### src/rtl/uart_rcv_cmd_pkg.sv
// rtl/uart_rcv_cmd_pkg.sv - shared constants for the UART command receiver
// Command codes, ASCII characters and FSM state encoding.
package uart_rcv_cmd_pkg;

   localparam logic [1:0] CMD_READ  = 2'b00;
   localparam logic [1:0] CMD_WRITE = 2'b01;
   localparam logic [1:0] CMD_GO    = 2'b10;
   localparam logic [1:0] CMD_STOP  = 2'b11;

   localparam logic [7:0] ASCII_CR = 8'h0D;
   localparam logic [7:0] ASCII_LF = 8'h0A;
   localparam logic [7:0] ASCII_SP = 8'h20;
   localparam logic [7:0] ASCII_R  = 8'h72;
   localparam logic [7:0] ASCII_W  = 8'h77;
   localparam logic [7:0] ASCII_G  = 8'h67;
   localparam logic [7:0] ASCII_Q  = 8'h71;

   typedef enum logic [2:0] {
      ST_IDLE = 3'd0,
      ST_ADDR = 3'd1,
      ST_DATA = 3'd2,
      ST_QEND = 3'd3,
      ST_ERR  = 3'd4
   } state_e;

endpackage

### src/rtl/uart_rcv_cmd_hex_ascii_dec.sv
// rtl/uart_rcv_cmd_hex_ascii_dec.sv - ASCII character classifier
// Flags hex digits (with nibble value), the separator and line terminators.
module hex_ascii_dec (
   input  logic [7:0] rx_char,
   output logic       is_hex,
   output logic [3:0] nibble,
   output logic       is_sp,
   output logic       is_eol
);
   import uart_rcv_cmd_pkg::*;

   always_comb begin
      is_hex = 1'b0;
      nibble = 4'h0;
      if (rx_char >= 8'h30 && rx_char <= 8'h39) begin
         is_hex = 1'b1;
         nibble = rx_char[3:0];
      end else if ((rx_char >= 8'h41 && rx_char <= 8'h46) ||
                   (rx_char >= 8'h61 && rx_char <= 8'h66)) begin
         // 'A'/'a' have low nibble 1, so +9 lands on 0xA
         is_hex = 1'b1;
         nibble = rx_char[3:0] + 4'd9;
      end
   end

   assign is_sp  = (rx_char == ASCII_SP);
   assign is_eol = (rx_char == ASCII_CR) || (rx_char == ASCII_LF);

endmodule

### src/rtl/uart_rcv_cmd.sv
// rtl/uart_rcv_cmd.sv - parses ASCII command lines into read/write/go/stop commands
// One character is consumed per rx_en strobe; results pulse the cycle after the terminator.
module uart_rcv_cmd (
   input  logic        clk,
   input  logic        rst_n,
   input  logic [7:0]  rx_char,
   input  logic        rx_en,
   input  logic        cmd_busy,
   output logic        cmd_valid,
   output logic [1:0]  cmd_code,
   output logic [31:0] cmd_addr,
   output logic [31:0] cmd_wdata,
   output logic        cmd_err,
   output logic        crlf_out
);
   import uart_rcv_cmd_pkg::*;

   state_e      state_q;
   logic [1:0]  code_q;
   logic [31:0] acc_q;
   logic [31:0] acc_d;
   logic [31:0] addr_q;
   logic [3:0]  cnt_q;
   logic        cmd_valid_q;
   logic [1:0]  cmd_code_q;
   logic [31:0] cmd_addr_q;
   logic [31:0] cmd_wdata_q;
   logic        cmd_err_q;
   logic        crlf_q;

   logic        is_hex;
   logic [3:0]  nibble;
   logic        is_sp;
   logic        is_eol;

   hex_ascii_dec u_dec (
      .rx_char (rx_char),
      .is_hex  (is_hex),
      .nibble  (nibble),
      .is_sp   (is_sp),
      .is_eol  (is_eol)
   );

   assign acc_d = {acc_q[27:0], nibble};

   always_ff @(posedge clk or negedge rst_n) begin
      if (!rst_n) begin
         state_q     <= ST_IDLE;
         code_q      <= CMD_READ;
         acc_q       <= '0;
         addr_q      <= '0;
         cnt_q       <= '0;
         cmd_valid_q <= 1'b0;
         cmd_code_q  <= CMD_READ;
         cmd_addr_q  <= '0;
         cmd_wdata_q <= '0;
         cmd_err_q   <= 1'b0;
         crlf_q      <= 1'b0;
      end else begin
         cmd_valid_q <= 1'b0;
         cmd_err_q   <= 1'b0;
         crlf_q      <= 1'b0;
         if (rx_en) begin
            if (cmd_busy) begin
               state_q <= ST_ERR;
            end else begin
               case (state_q)
                  ST_IDLE: begin
                     if (is_sp || is_eol) begin
                        state_q <= ST_IDLE;
                     end else if (rx_char == ASCII_R || rx_char == ASCII_W || rx_char == ASCII_G) begin
                        code_q  <= (rx_char == ASCII_R) ? CMD_READ :
                                   (rx_char == ASCII_W) ? CMD_WRITE : CMD_GO;
                        acc_q   <= '0;
                        cnt_q   <= '0;
                        state_q <= ST_ADDR;
                     end else if (rx_char == ASCII_Q) begin
                        state_q <= ST_QEND;
                     end else begin
                        state_q <= ST_ERR;
                     end
                  end
                  ST_ADDR, ST_DATA: begin
                     if (is_hex) begin
                        if (cnt_q == 4'd8) begin
                           state_q <= ST_ERR;
                        end else begin
                           acc_q <= acc_d;
                           cnt_q <= cnt_q + 4'd1;
                        end
                     end else if (is_sp) begin
                        if (cnt_q == 4'd0) begin
                           state_q <= state_q;
                        end else if (state_q == ST_ADDR && code_q == CMD_WRITE) begin
                           addr_q  <= acc_q;
                           acc_q   <= '0;
                           cnt_q   <= '0;
                           state_q <= ST_DATA;
                        end else begin
                           state_q <= ST_ERR;
                        end
                     end else if (is_eol && cnt_q != 4'd0 &&
                                  ((state_q == ST_ADDR) != (code_q == CMD_WRITE))) begin
                        // Reads and writes must be word aligned; go has no such rule
                        state_q <= ST_IDLE;
                        if (state_q == ST_DATA) begin
                           if (addr_q[1:0] != 2'b00) begin
                              cmd_err_q <= 1'b1;
                              crlf_q    <= 1'b1;
                           end else begin
                              cmd_valid_q <= 1'b1;
                              cmd_code_q  <= CMD_WRITE;
                              cmd_addr_q  <= addr_q;
                              cmd_wdata_q <= acc_q;
                              crlf_q      <= 1'b1;
                           end
                        end else if (code_q == CMD_READ && acc_q[1:0] != 2'b00) begin
                           cmd_err_q <= 1'b1;
                           crlf_q    <= 1'b1;
                        end else begin
                           cmd_valid_q <= 1'b1;
                           cmd_code_q  <= code_q;
                           cmd_addr_q  <= acc_q;
                           crlf_q      <= (code_q != CMD_READ);
                        end
                     end else begin
                        state_q <= ST_ERR;
                     end
                  end
                  ST_QEND: begin
                     if (is_eol) begin
                        cmd_valid_q <= 1'b1;
                        cmd_code_q  <= CMD_STOP;
                        crlf_q      <= 1'b1;
                        state_q     <= ST_IDLE;
                     end else begin
                        state_q <= ST_ERR;
                     end
                  end
                  ST_ERR: begin
                     if (is_eol) begin
                        cmd_err_q <= 1'b1;
                        crlf_q    <= 1'b1;
                        state_q   <= ST_IDLE;
                     end
                  end
                  default: state_q <= ST_IDLE;
               endcase
            end
         end
      end
   end

   assign cmd_valid = cmd_valid_q;
   assign cmd_code  = cmd_code_q;
   assign cmd_addr  = cmd_addr_q;
   assign cmd_wdata = cmd_wdata_q;
   assign cmd_err   = cmd_err_q;
   assign crlf_out  = crlf_q;

endmodule
### config.mk
export PLATFORM = asap7
export DESIGN_NAME = uart_rcv_cmd
export DESIGN_NICKNAME = d
export VERILOG_FILES = /design/src/rtl/uart_rcv_cmd_pkg.sv /design/src/rtl/uart_rcv_cmd_hex_ascii_dec.sv /design/src/rtl/uart_rcv_cmd.sv
export SDC_FILE = /design/constraint.sdc
export NUM_CORES = 1
export LEC_CHECK = 0
export BUFFER_PORTS_ARGS = -buffer_cell BUFx2_ASAP7_75t_R
export CAP_MARGIN = 20
export CORE_ASPECT_RATIO = 2
export CORE_UTILIZATION = 50
export CORNER = BC
export DETAILED_ROUTE_END_ITERATION = 7
export HOLD_SLACK_MARGIN = 8.0
export PLACE_DENSITY = 0.71
export SYNTH_ARGS = -nofsm -noshare
export SYNTH_HDL_FRONTEND = slang
export SYNTH_HIERARCHICAL = 1
export SYNTH_MINIMUM_KEEP_SIZE = 0
export SYNTH_SLANG_ARGS = --single-unit
export TNS_END_PERCENT = 30
### constraint.sdc
# times in ps, capacitances in fF
create_clock -name clk -period 277 [get_ports clk]
set_input_delay 13.85 -clock clk [delete_from_list [all_inputs] [get_ports clk]]
set_output_delay 13.85 -clock clk [all_outputs]
set_load 1 [all_outputs]
==> results of run 1 <==
worst min-delay path: cells and delay by family:
kind | cells | cell delay (ps)
AO/OA/AOI/OAI | 3 | 30
buffers and inverters | 3 | 32
AND/OR/NAND/NOR | 1 | 10
worst paths after layout:
path | end | slack [ps] | cells past startpoint
max | acc_q[12] | 18 | 6
min | state_q[0] | 10 | 7
max reg2reg | acc_q[12] | 18 | 6
min reg2reg | cmd_addr[24] | 39 | 1
max in group asynchronous | cmd_addr[7] | 204 | 6
min in group asynchronous | cmd_addr[28] | 14 | 6
placed cells by master (no fill, tap or decap), drive strengths merged, types with 6 or more instances in the layout:
| cell type | n |
|---|---|
| INV | 141 |
| NOR2 | 7 |
| OA21 | 105 |
| AOI21 | 36 |
| AO21 | 72 |
| AND4 | 6 |
| BUF | 155 |
| AND3 | 48 |
| OR3 | 39 |
| AND5 | 41 |
| NAND2 | 40 |
| DFFASRHQN | 142 |
| AND2 | 10 |
| TIEHI | 142 |
routing by layer:
layer  part of all wire, %  up-vias  global-route usage (%)
M1                       -     2990                       -
M2                      34     4455                    20.5
M7                       0        -                       0
M4                     8.0       62                    2.53
M3                      56      441                    22.4
M6                       0        0                       0
M5                     2.7        2                    3.00
report_power, final:
part	switching (mW)	leakage [nW]	internal [mW]
Sequential	0.0123	16.2	0.549
Clock	0.345	4.42	0.399
Combinational	0.219	55.9	0.130
area by class of cell:
type	instances	area, um^2	area share (%)
timing repair buffer	137	10.9	8.25
sequential	142	53.8	40.7
clock inverter	14	1.71	1.29
inverter	129	5.66	4.27
tap	156	4.55	3.44
tie	142	6.21	4.69
clock buffer	18	3.60	2.72
multi-input combinational	446	45.9	34.7
metrics by stage:
step                      util (%)  cell area [um^2]  std cells  hold WS, ps
after floorplan                  -               118        924        -3.05
after global placement        56.4               125       1126         34.1
after global routing          59.7               132       1184         8.71
final                         59.7               132       1184         10.5
after detailed placement      56.4               125       1126         33.8
after CTS                     59.7               132       1184         8.21
kinds of logic after synthesis:
family,count (synthesis)
compound gates,237
other cells,1
buf+inv,194
simple gates,206
flops,142
xor+xnor,3
registers in the layout (all words and copies together) (netlist names):
signal     cells
acc_q         32
addr_q        32
cmd_addr      32
cmd_code       2
cmd_err        1
cmd_valid      1
cmd_wdata     32
cnt_q          4
code_q         2
crlf_out       1
state_q        3
repair_timing:
item                                    in CTS  in global routing
hold buffers                                26                  0
resized for setup                            0                  0
hold endpoints to repair                    57                  0
setup buffers                                0                  0
endpoints found under the setup margin       0                  0
==> flow_metrics.env, run 1 <==
export IMPL_required_ps=324
export IMPL_vdd_ir_drop_worst_uv=8080
export IMPL_worstHoldStart="rx_en"
export IMPL_finClkSkew_ps=5.10
export IMPL_worst_slack_ps=18.4
export IMPL_rows=78
export IMPL_synth_compound_area_share_pct=22.2
export IMPL_htree_levels=4
export IMPL_nets=1027
export IMPL_drt_initial_drc_count=174
export IMPL_crit_path_end_kind="flop"
export IMPL_portBuffers=80
export IMPL_worstPathMaxFanout=12
export IMPL_p_per_area_mw_per_mm2=12500
export IMPL_diodes=0
export IMPL_wl_m4_um=186
export IMPL_hp_class="in2reg"
export IMPL_slew_viol_final=0
export IMPL_reg2reg_from="state_q[0]"
export IMPL_crit_type="reg2reg"
export IMPL_area_growth_pct=18.3
export IMPL_ioPinCount=81
export IMPL_timing_fmax_mhz=3870
export IMPL_crit_family="flip-flops"
export IMPL_dr_total_vias=7950
export IMPL_cp_common_cell="AND5x1"
export IMPL_clk_latency_ps=64
export IMPL_yosysMostFrequentCell="DFFASRHQNx1"
export IMPL_fin_crit_ps=259
export IMPL_nFillCells=1211
export IMPL_wirelength_um=2330
export IMPL_cts_buffer_depth=2
export IMPL_drive_gt1_share_pct=30.4
export IMPL_root_buffer="BUFx4"
export IMPL_synth_comb_area_leader="compound AO/OA/AOI/OAI gates"
export IMPL_ys_flop_type="DFFASRHQNx1"
export IMPL_tns_ps=0
export IMPL_critPathBufInv=2
export IMPL_dr_pass1_iters=4
export IMPL_synth_xor_area_share_pct=0.430
export IMPL_clock_sinks=142
export IMPL_max_cap_viol_count=0
export IMPL_max_slew_margin_pct=50.9
export IMPL_dieHeight_um=23.2
export IMPL_yosysSeqAreaShare_pct=48.1
export IMPL_place_ws_ps=6.66
export IMPL_synthTopCellsByCount="142 x DFFASRHQNx1, 128 x INVx1, 105 x OA21x2"
export IMPL_ys_types=43
export IMPL_power_mw=1.65
export IMPL_clkSlewWorstSetupHoldPaths_ps=12
export IMPL_routed_via_density=6.71
export IMPL_synth_seq_cells=142
export IMPL_worstPathArrival_ps=306
export IMPL_grt_pass1_vias=7454
export IMPL_async_flop_share_pct=100
export IMPL_grt_ovfl_total=0
export IMPL_cts_tree="built"
export IMPL_finalSetupViolCount=0
export IMPL_synthTopCellsByArea="DFFASRHQNx1 48%, OA21x2 9.6%, AO21x1 5.2%"
export IMPL_m2Wirelength_um=787
export IMPL_path_cells="INVx1, AND5x1, AO32x1, BUFx3, AND5x1, AO21x2"
export IMPL_synth_fa_ha_area_share_pct=0
export IMPL_grt_max_degree=46
export IMPL_p_leak_nw=76.5
export IMPL_post_dp_hpwl_um=1620
export IMPL_cp_slowest_stage_delay_ps=65
export IMPL_syn_inst=783
export IMPL_worst_pin_slew_ps=157
export IMPL_initial_core_util_pct=50.5
export IMPL_synth_simple_area_share_pct=18.3
export IMPL_die_width_um=12.6
export IMPL_synth_area_leader_cell="DFFASRHQNx1"
export IMPL_netlist_area_um2=112
export IMPL_rsz0062_at_grt="no"
export IMPL_gp_congestion=0.535
export IMPL_layout_worst_path_cycle_share_pct=93.4
export IMPL_cp_slowest_cell="DFFASRHQNx1"
export IMPL_core_area_um2=222
export IMPL_dr_wl_m3_um=1300
export IMPL_drc_errors=0
export IMPL_die_area_um2=291
export IMPL_cts_buffers=17
export IMPL_ant_nets=0
export IMPL_yosysWarnings=33
export IMPL_start_kind="flop"
export IMPL_grt_pass1_wl_um=3770
export IMPL_critPathLaunch="state_q[0]"
export IMPL_post_drt_wl_per_cell_um=1.97
export IMPL_status="finished, final reports clean"
export IMPL_synth_top_area_share_pct=48.1
export IMPL_hold_viol_final=0
export IMPL_grtUsageTotal_pct=9.98
export IMPL_avgSynthCellArea_um2=0.143
Note: power is estimated with default switching activity, not from simulation.
==> inputs of run 2 (changes only) <==
--- a/config.mk
+++ b/config.mk
@@ -7,12 +7,14 @@
 export LEC_CHECK = 0
 export BUFFER_PORTS_ARGS = -buffer_cell BUFx2_ASAP7_75t_R
 export CAP_MARGIN = 20
+export CELL_PAD_IN_SITES_DETAIL_PLACEMENT = 0
+export CELL_PAD_IN_SITES_GLOBAL_PLACEMENT = 2
 export CORE_ASPECT_RATIO = 2
-export CORE_UTILIZATION = 50
+export CORE_UTILIZATION = 41
 export CORNER = BC
 export DETAILED_ROUTE_END_ITERATION = 7
 export HOLD_SLACK_MARGIN = 8.0
-export PLACE_DENSITY = 0.71
+export PLACE_DENSITY_LB_ADDON = 0.1
 export SYNTH_ARGS = -nofsm -noshare
 export SYNTH_HDL_FRONTEND = slang
 export SYNTH_HIERARCHICAL = 1
==> run 2 against run 1 <==
Effect of this change:
- cell count grew 1.0%
- via count grew 1.7%
- non-clock buffer count shrank 2
- wire length grew 9.1%
- core utilization shrank 9.8 points
- first-iteration DRC count shrank 17%
- sequential cell count is the same
==> flow_metrics.env, run 2 (synthesis results as in run 1) <==
export IMPL_r2r_slack_ps=18
export IMPL_hp_class="in2reg"
export IMPL_finalSetupViolCount=0
export IMPL_r2r_cells=6
export IMPL_status="finished, final reports clean"
export IMPL_p_leak_nw=79.0
export IMPL_multi_input_area_um2=45.9
export IMPL_cts_buffers=17
export IMPL_core_area_um2=270
export IMPL_grt_pass1_wl_um=4040
export IMPL_final_cell_mix="142 x DFFASRHQNx1, 142 x TIEHIx1, 128 x INVx1"
export IMPL_dpl_cell_count=1144
export IMPL_cts_setup_buffers=0
export IMPL_wirelength_um=2540
export IMPL_grtUsageTotal_pct=9.22
export IMPL_dr_pass1_iters=5
export IMPL_root_buffer="BUFx8"
export IMPL_crit_path_end_kind="flop"
export IMPL_die_width_um=13.7
export IMPL_cts_buffer_depth=2
export IMPL_drc_errors=0
export IMPL_ant_nets=0
export IMPL_layout_worst_path_cycle_share_pct=93.5
export IMPL_drt_initial_drc_count=145
export IMPL_die_area_um2=347
export IMPL_grt_ovfl_total=0
export IMPL_routed_via_density=6.76
export IMPL_dpl_cell_area_um2=126
export IMPL_clock_sinks=142
export IMPL_grt_max_degree=96
export IMPL_nFillCells=1490
export IMPL_crit_type="reg2reg"
export IMPL_start_kind="flop"
export IMPL_worstPathArrival_ps=301
export IMPL_worstReg2RegEnd="acc_q[22]"
export IMPL_max_slew_margin_pct=31.1
export IMPL_initial_core_util_pct=41.5
export IMPL_worst_pin_slew_ps=221
export IMPL_rsz0062_at_grt="no"
export IMPL_fin_crit_ps=259
export IMPL_worstPathMaxFanout=37
export IMPL_hold_viol_final=0
export IMPL_gp_congestion=0.542
export IMPL_diodes=0
export IMPL_nets=1025
export IMPL_cts_tree="built"
export IMPL_max_cap_viol_count=0
export IMPL_dr_total_vias=8088
export IMPL_p_per_area_mw_per_mm2=14600
export IMPL_critPathLaunch="state_q[0]"
export IMPL_drive_gt1_share_pct=30.1
export IMPL_slew_viol_final=0
export IMPL_area_growth_pct=20.3
export IMPL_vdd_ir_drop_worst_uv=5870
export IMPL_fin_cells=1196
export IMPL_timing_fmax_mhz=3860
export IMPL_post_dp_hpwl_um=1690
export IMPL_required_ps=319
export IMPL_design_area_um2=135
export IMPL_rows=86
export IMPL_cp_endpoint="acc_q[22]"
export IMPL_post_drt_wl_per_cell_um=2.13
export IMPL_grt_pass1_vias=7566
export IMPL_ioPinCount=81
export IMPL_htree_levels=4
export IMPL_portBuffers=80
export IMPL_reg2reg_from="state_q[0]"
export IMPL_finClkSkew_ps=5.76
export IMPL_dieHeight_um=25.4
export IMPL_clkSlewWorstSetupHoldPaths_ps=9
export IMPL_clk_latency_ps=60
export IMPL_final_seq_area_um2=53.8
export IMPL_tns_ps=0
==> run 2: final cells by class <==
cell class / instances / area share [%]
multi-input combinational: 446 / 34.1
tie: 142 / 4.61
sequential: 142 / 40.0
timing repair buffer: 135 / 8.07
clock buffer: 27 / 5.10
inverter: 129 / 4.20
clock inverter: 3 / 0.195
tap: 172 / 3.73
==> run 2: layer usage <==
layer | GRT usage [%] | routed length [um] | vias up
M7 | 0 | 0 | -
M6 | 0 | 0 | 0
M1 | - | - | 2984
M2 | 19.4 | 949 | 4647
M5 | 2.59 | 58 | 0
M3 | 20.4 | 1390 | 403
M4 | 2.24 | 147 | 54
==> run 2: power breakdown <==
part           leakage (nW)  total [mW]  internal [mW]  switching (mW)
combinational          55.8       0.354          0.130           0.223
sequential             16.2       0.569          0.552          0.0167
clock                  6.91        1.04          0.698           0.343
==> run 2: worst min path at each step <==
stage                          start      endpoint  depth (start not counted)
after floorplan                rst_n      acc_q[0]                          0
after global placement         rst_n  cmd_addr[13]                          1
after detailed placement       rst_n  cmd_addr[12]                          1
after CTS                 rx_char[0]    state_q[0]                          6
after global routing      rx_char[0]    state_q[0]                          6
final                     rx_char[0]    state_q[0]                          6
==> run 2: stage by stage <==
stage          setup WS [ps]  hold WS (ps)  utilization, %  power (mW)
5_1_grt                 7.94          15.7            49.9        2.02
6_report                17.9          14.8            49.9        1.96
3_3_place_gp            7.11          10.0            46.7       0.924
3_5_place_dp            6.11          10.2            46.7       0.925
2_1_floorplan           29.3         -3.05               -       0.881
4_1_cts                 20.2          11.6            49.9        1.98
==> run 2: what timing repair did <==
| item | 4_1_cts | 5_1_grt |
|---|---|---|
| gates resized for setup | 0 | 0 |
| hold endpoints to repair | 151 | 0 |
| hold buffers | 22 | 0 |
==> run 2: worst max-delay path, stage by stage (launching register included) <==
cell and delay, ps:
DFFASRHQNx1 64, INVx1 26, AND5x1 35, AO32x1 31, BUFx6f 26, AND5x1 34
AO21x1 12
==> inputs of run 3 (changes only) <==
==> constraint.sdc (replaced) <==
# times in ps, capacitances in fF
create_clock -name clk -period 270 [get_ports clk]
set_input_delay 13.5 -clock clk [delete_from_list [all_inputs] [get_ports clk]]
set_output_delay 13.5 -clock clk [all_outputs]
set_load 1 [all_outputs]
==> run 3 against run 2 <==
Effect of this change:
- global-route usage barely moved
- first-iteration DRC count fell by 5.5%
- non-clock buffer count fell by 3
==> flow_metrics.env, run 3 (synthesis results as in run 1) <==
export IMPL_die_width_um=13.7
export IMPL_initial_core_util_pct=41.5
export IMPL_htree_levels=4
export IMPL_dr_pass1_iters=5
export IMPL_portBuffers=80
export IMPL_core_area_um2=270
export IMPL_grt_pass1_vias=7410
export IMPL_cts_buffers=17
export IMPL_status="finished, final reports clean"
export IMPL_hold_viol_final=0
export IMPL_rows=86
export IMPL_finClkSkew_ps=6.81
export IMPL_fin_crit_ps=260
export IMPL_area_growth_pct=20.4
export IMPL_slew_viol_final=0
export IMPL_gp_congestion=0.534
export IMPL_root_buffer="BUFx8"
export IMPL_crit_path_end_kind="flop"
export IMPL_die_area_um2=347
export IMPL_required_ps=315
export IMPL_max_slew_margin_pct=44.8
export IMPL_dieHeight_um=25.4
export IMPL_grt_pass1_wl_um=4050
export IMPL_dr_wl_m3_um=1380
export IMPL_vdd_ir_drop_worst_uv=5890
export IMPL_worstPathMaxFanout=37
export IMPL_drive_gt1_share_pct=29.9
export IMPL_max_cap_viol_count=0
export IMPL_m2Wirelength_um=974
export IMPL_worst_pin_slew_ps=177
export IMPL_layout_worst_path_cycle_share_pct=96.2
export IMPL_worstPathArrival_ps=305
export IMPL_timing_fmax_mhz=3850
export IMPL_cts_tree="built"
export IMPL_wirelength_um=2540
export IMPL_final_cell_mix="142 x DFFASRHQNx1, 142 x TIEHIx1, 128 x INVx1"
export IMPL_rsz0062_at_grt="no"
export IMPL_drc_errors=0
export IMPL_clk_latency_ps=63
export IMPL_cts_setup_buffers=0
export IMPL_hp_class="in2reg"
export IMPL_p_leak_nw=79.1
export IMPL_dpl_cell_count=1140
export IMPL_clock_sinks=142
export IMPL_tns_ps=0
export IMPL_post_dp_hpwl_um=1680
export IMPL_finalSetupViolCount=0
export IMPL_post_drt_wl_per_cell_um=2.12
export IMPL_p_per_area_mw_per_mm2=15200
export IMPL_grt_max_degree=52
export IMPL_wl_m4_um=131
export IMPL_start_kind="flop"
export IMPL_ant_nets=0
export IMPL_nets=1022
export IMPL_diodes=0
export IMPL_clkSlewWorstSetupHoldPaths_ps=10
export IMPL_drt_initial_drc_count=137
export IMPL_cts_buffer_depth=2
export IMPL_routed_via_density=6.61
export IMPL_r2r_slack_ps=10
export IMPL_fin_cells=1194
export IMPL_ioPinCount=81
export IMPL_grt_ovfl_total=0
export IMPL_grtUsageTotal_pct=9.25
export IMPL_dr_total_vias=7897
export IMPL_crit_type="reg2reg"
-- run 3: timing repair --
action	4_1_cts	5_1_grt
hold endpoints to repair	62	0
gates resized for setup	0	0
hold buffers	23	0
-- run 3: cell type report --
class / instances / area (um^2)
Multi-Input combinational cell: 446 / 45.9
Sequential cell: 142 / 53.8
Tap cell: 172 / 5.02
Clock buffer: 25 / 6.88
Fill cell: 1537 / 135
Timing Repair Buffer: 132 / 10.8
Clock inverter: 6 / 0.510
Tie cell: 142 / 6.21
Inverter: 129 / 5.66
-- run 3: per-stage QoR --
stage / power, mW / area [um^2] / hold slack [ps] / worst slack (ps) / utilization [%]
2_1_floorplan: 0.904 / 118 / -3.40 / 22.7 / -
3_3_place_gp: 0.947 / 126 / 38.8 / 15.8 / 46.6
5_1_grt: 2.10 / 135 / 8.93 / 3.32 / 50.0
6_report: 2.05 / 135 / 10.3 / 10.4 / 50.0
3_5_place_dp: 0.948 / 126 / 38.3 / 13.1 / 46.6
4_1_cts: 2.06 / 135 / 8.95 / 16.5 / 50.0
-- run 3: final timing paths --
path | cells after the start | startpoint | to
setup / recovery | 6 | state_q[0] | acc_q[12]
hold / removal | 4 | rx_char[1] | acc_q[1]
setup reg to reg | 6 | state_q[0] | acc_q[12]
hold reg to reg | 1 | cmd_addr[28] | cmd_addr[28]
max in group asynchronous | 6 | rst_n | cmd_addr[4]
min in group asynchronous | 6 | rst_n | cmd_wdata[20]
-- run 3: worst max-delay path: stages (launching register included) --
cell and delay, ps:
DFFASRHQNx1 65, INVx1 27, AND5x1 35, AO32x1 31, BUFx6f 24, AND5x1 36
AO21x2 14
-- run 3: routing by layer --
metal | track usage, % | share of wire [%] | up-vias
M1 | - | - | 2979
M2 | 19.6 | 38 | 4558
M3 | 20.4 | 54 | 300
M4 | 2.26 | 5.2 | 60
M5 | 2.52 | 2.1 | 0
M6 | 0 | 0 | 0
M7 | 0 | 0 | -
-- run 3: where the power goes --
group          switching [mW]  internal (mW)
clock                   0.366          0.736
combinational           0.228          0.136
sequential             0.0158          0.566
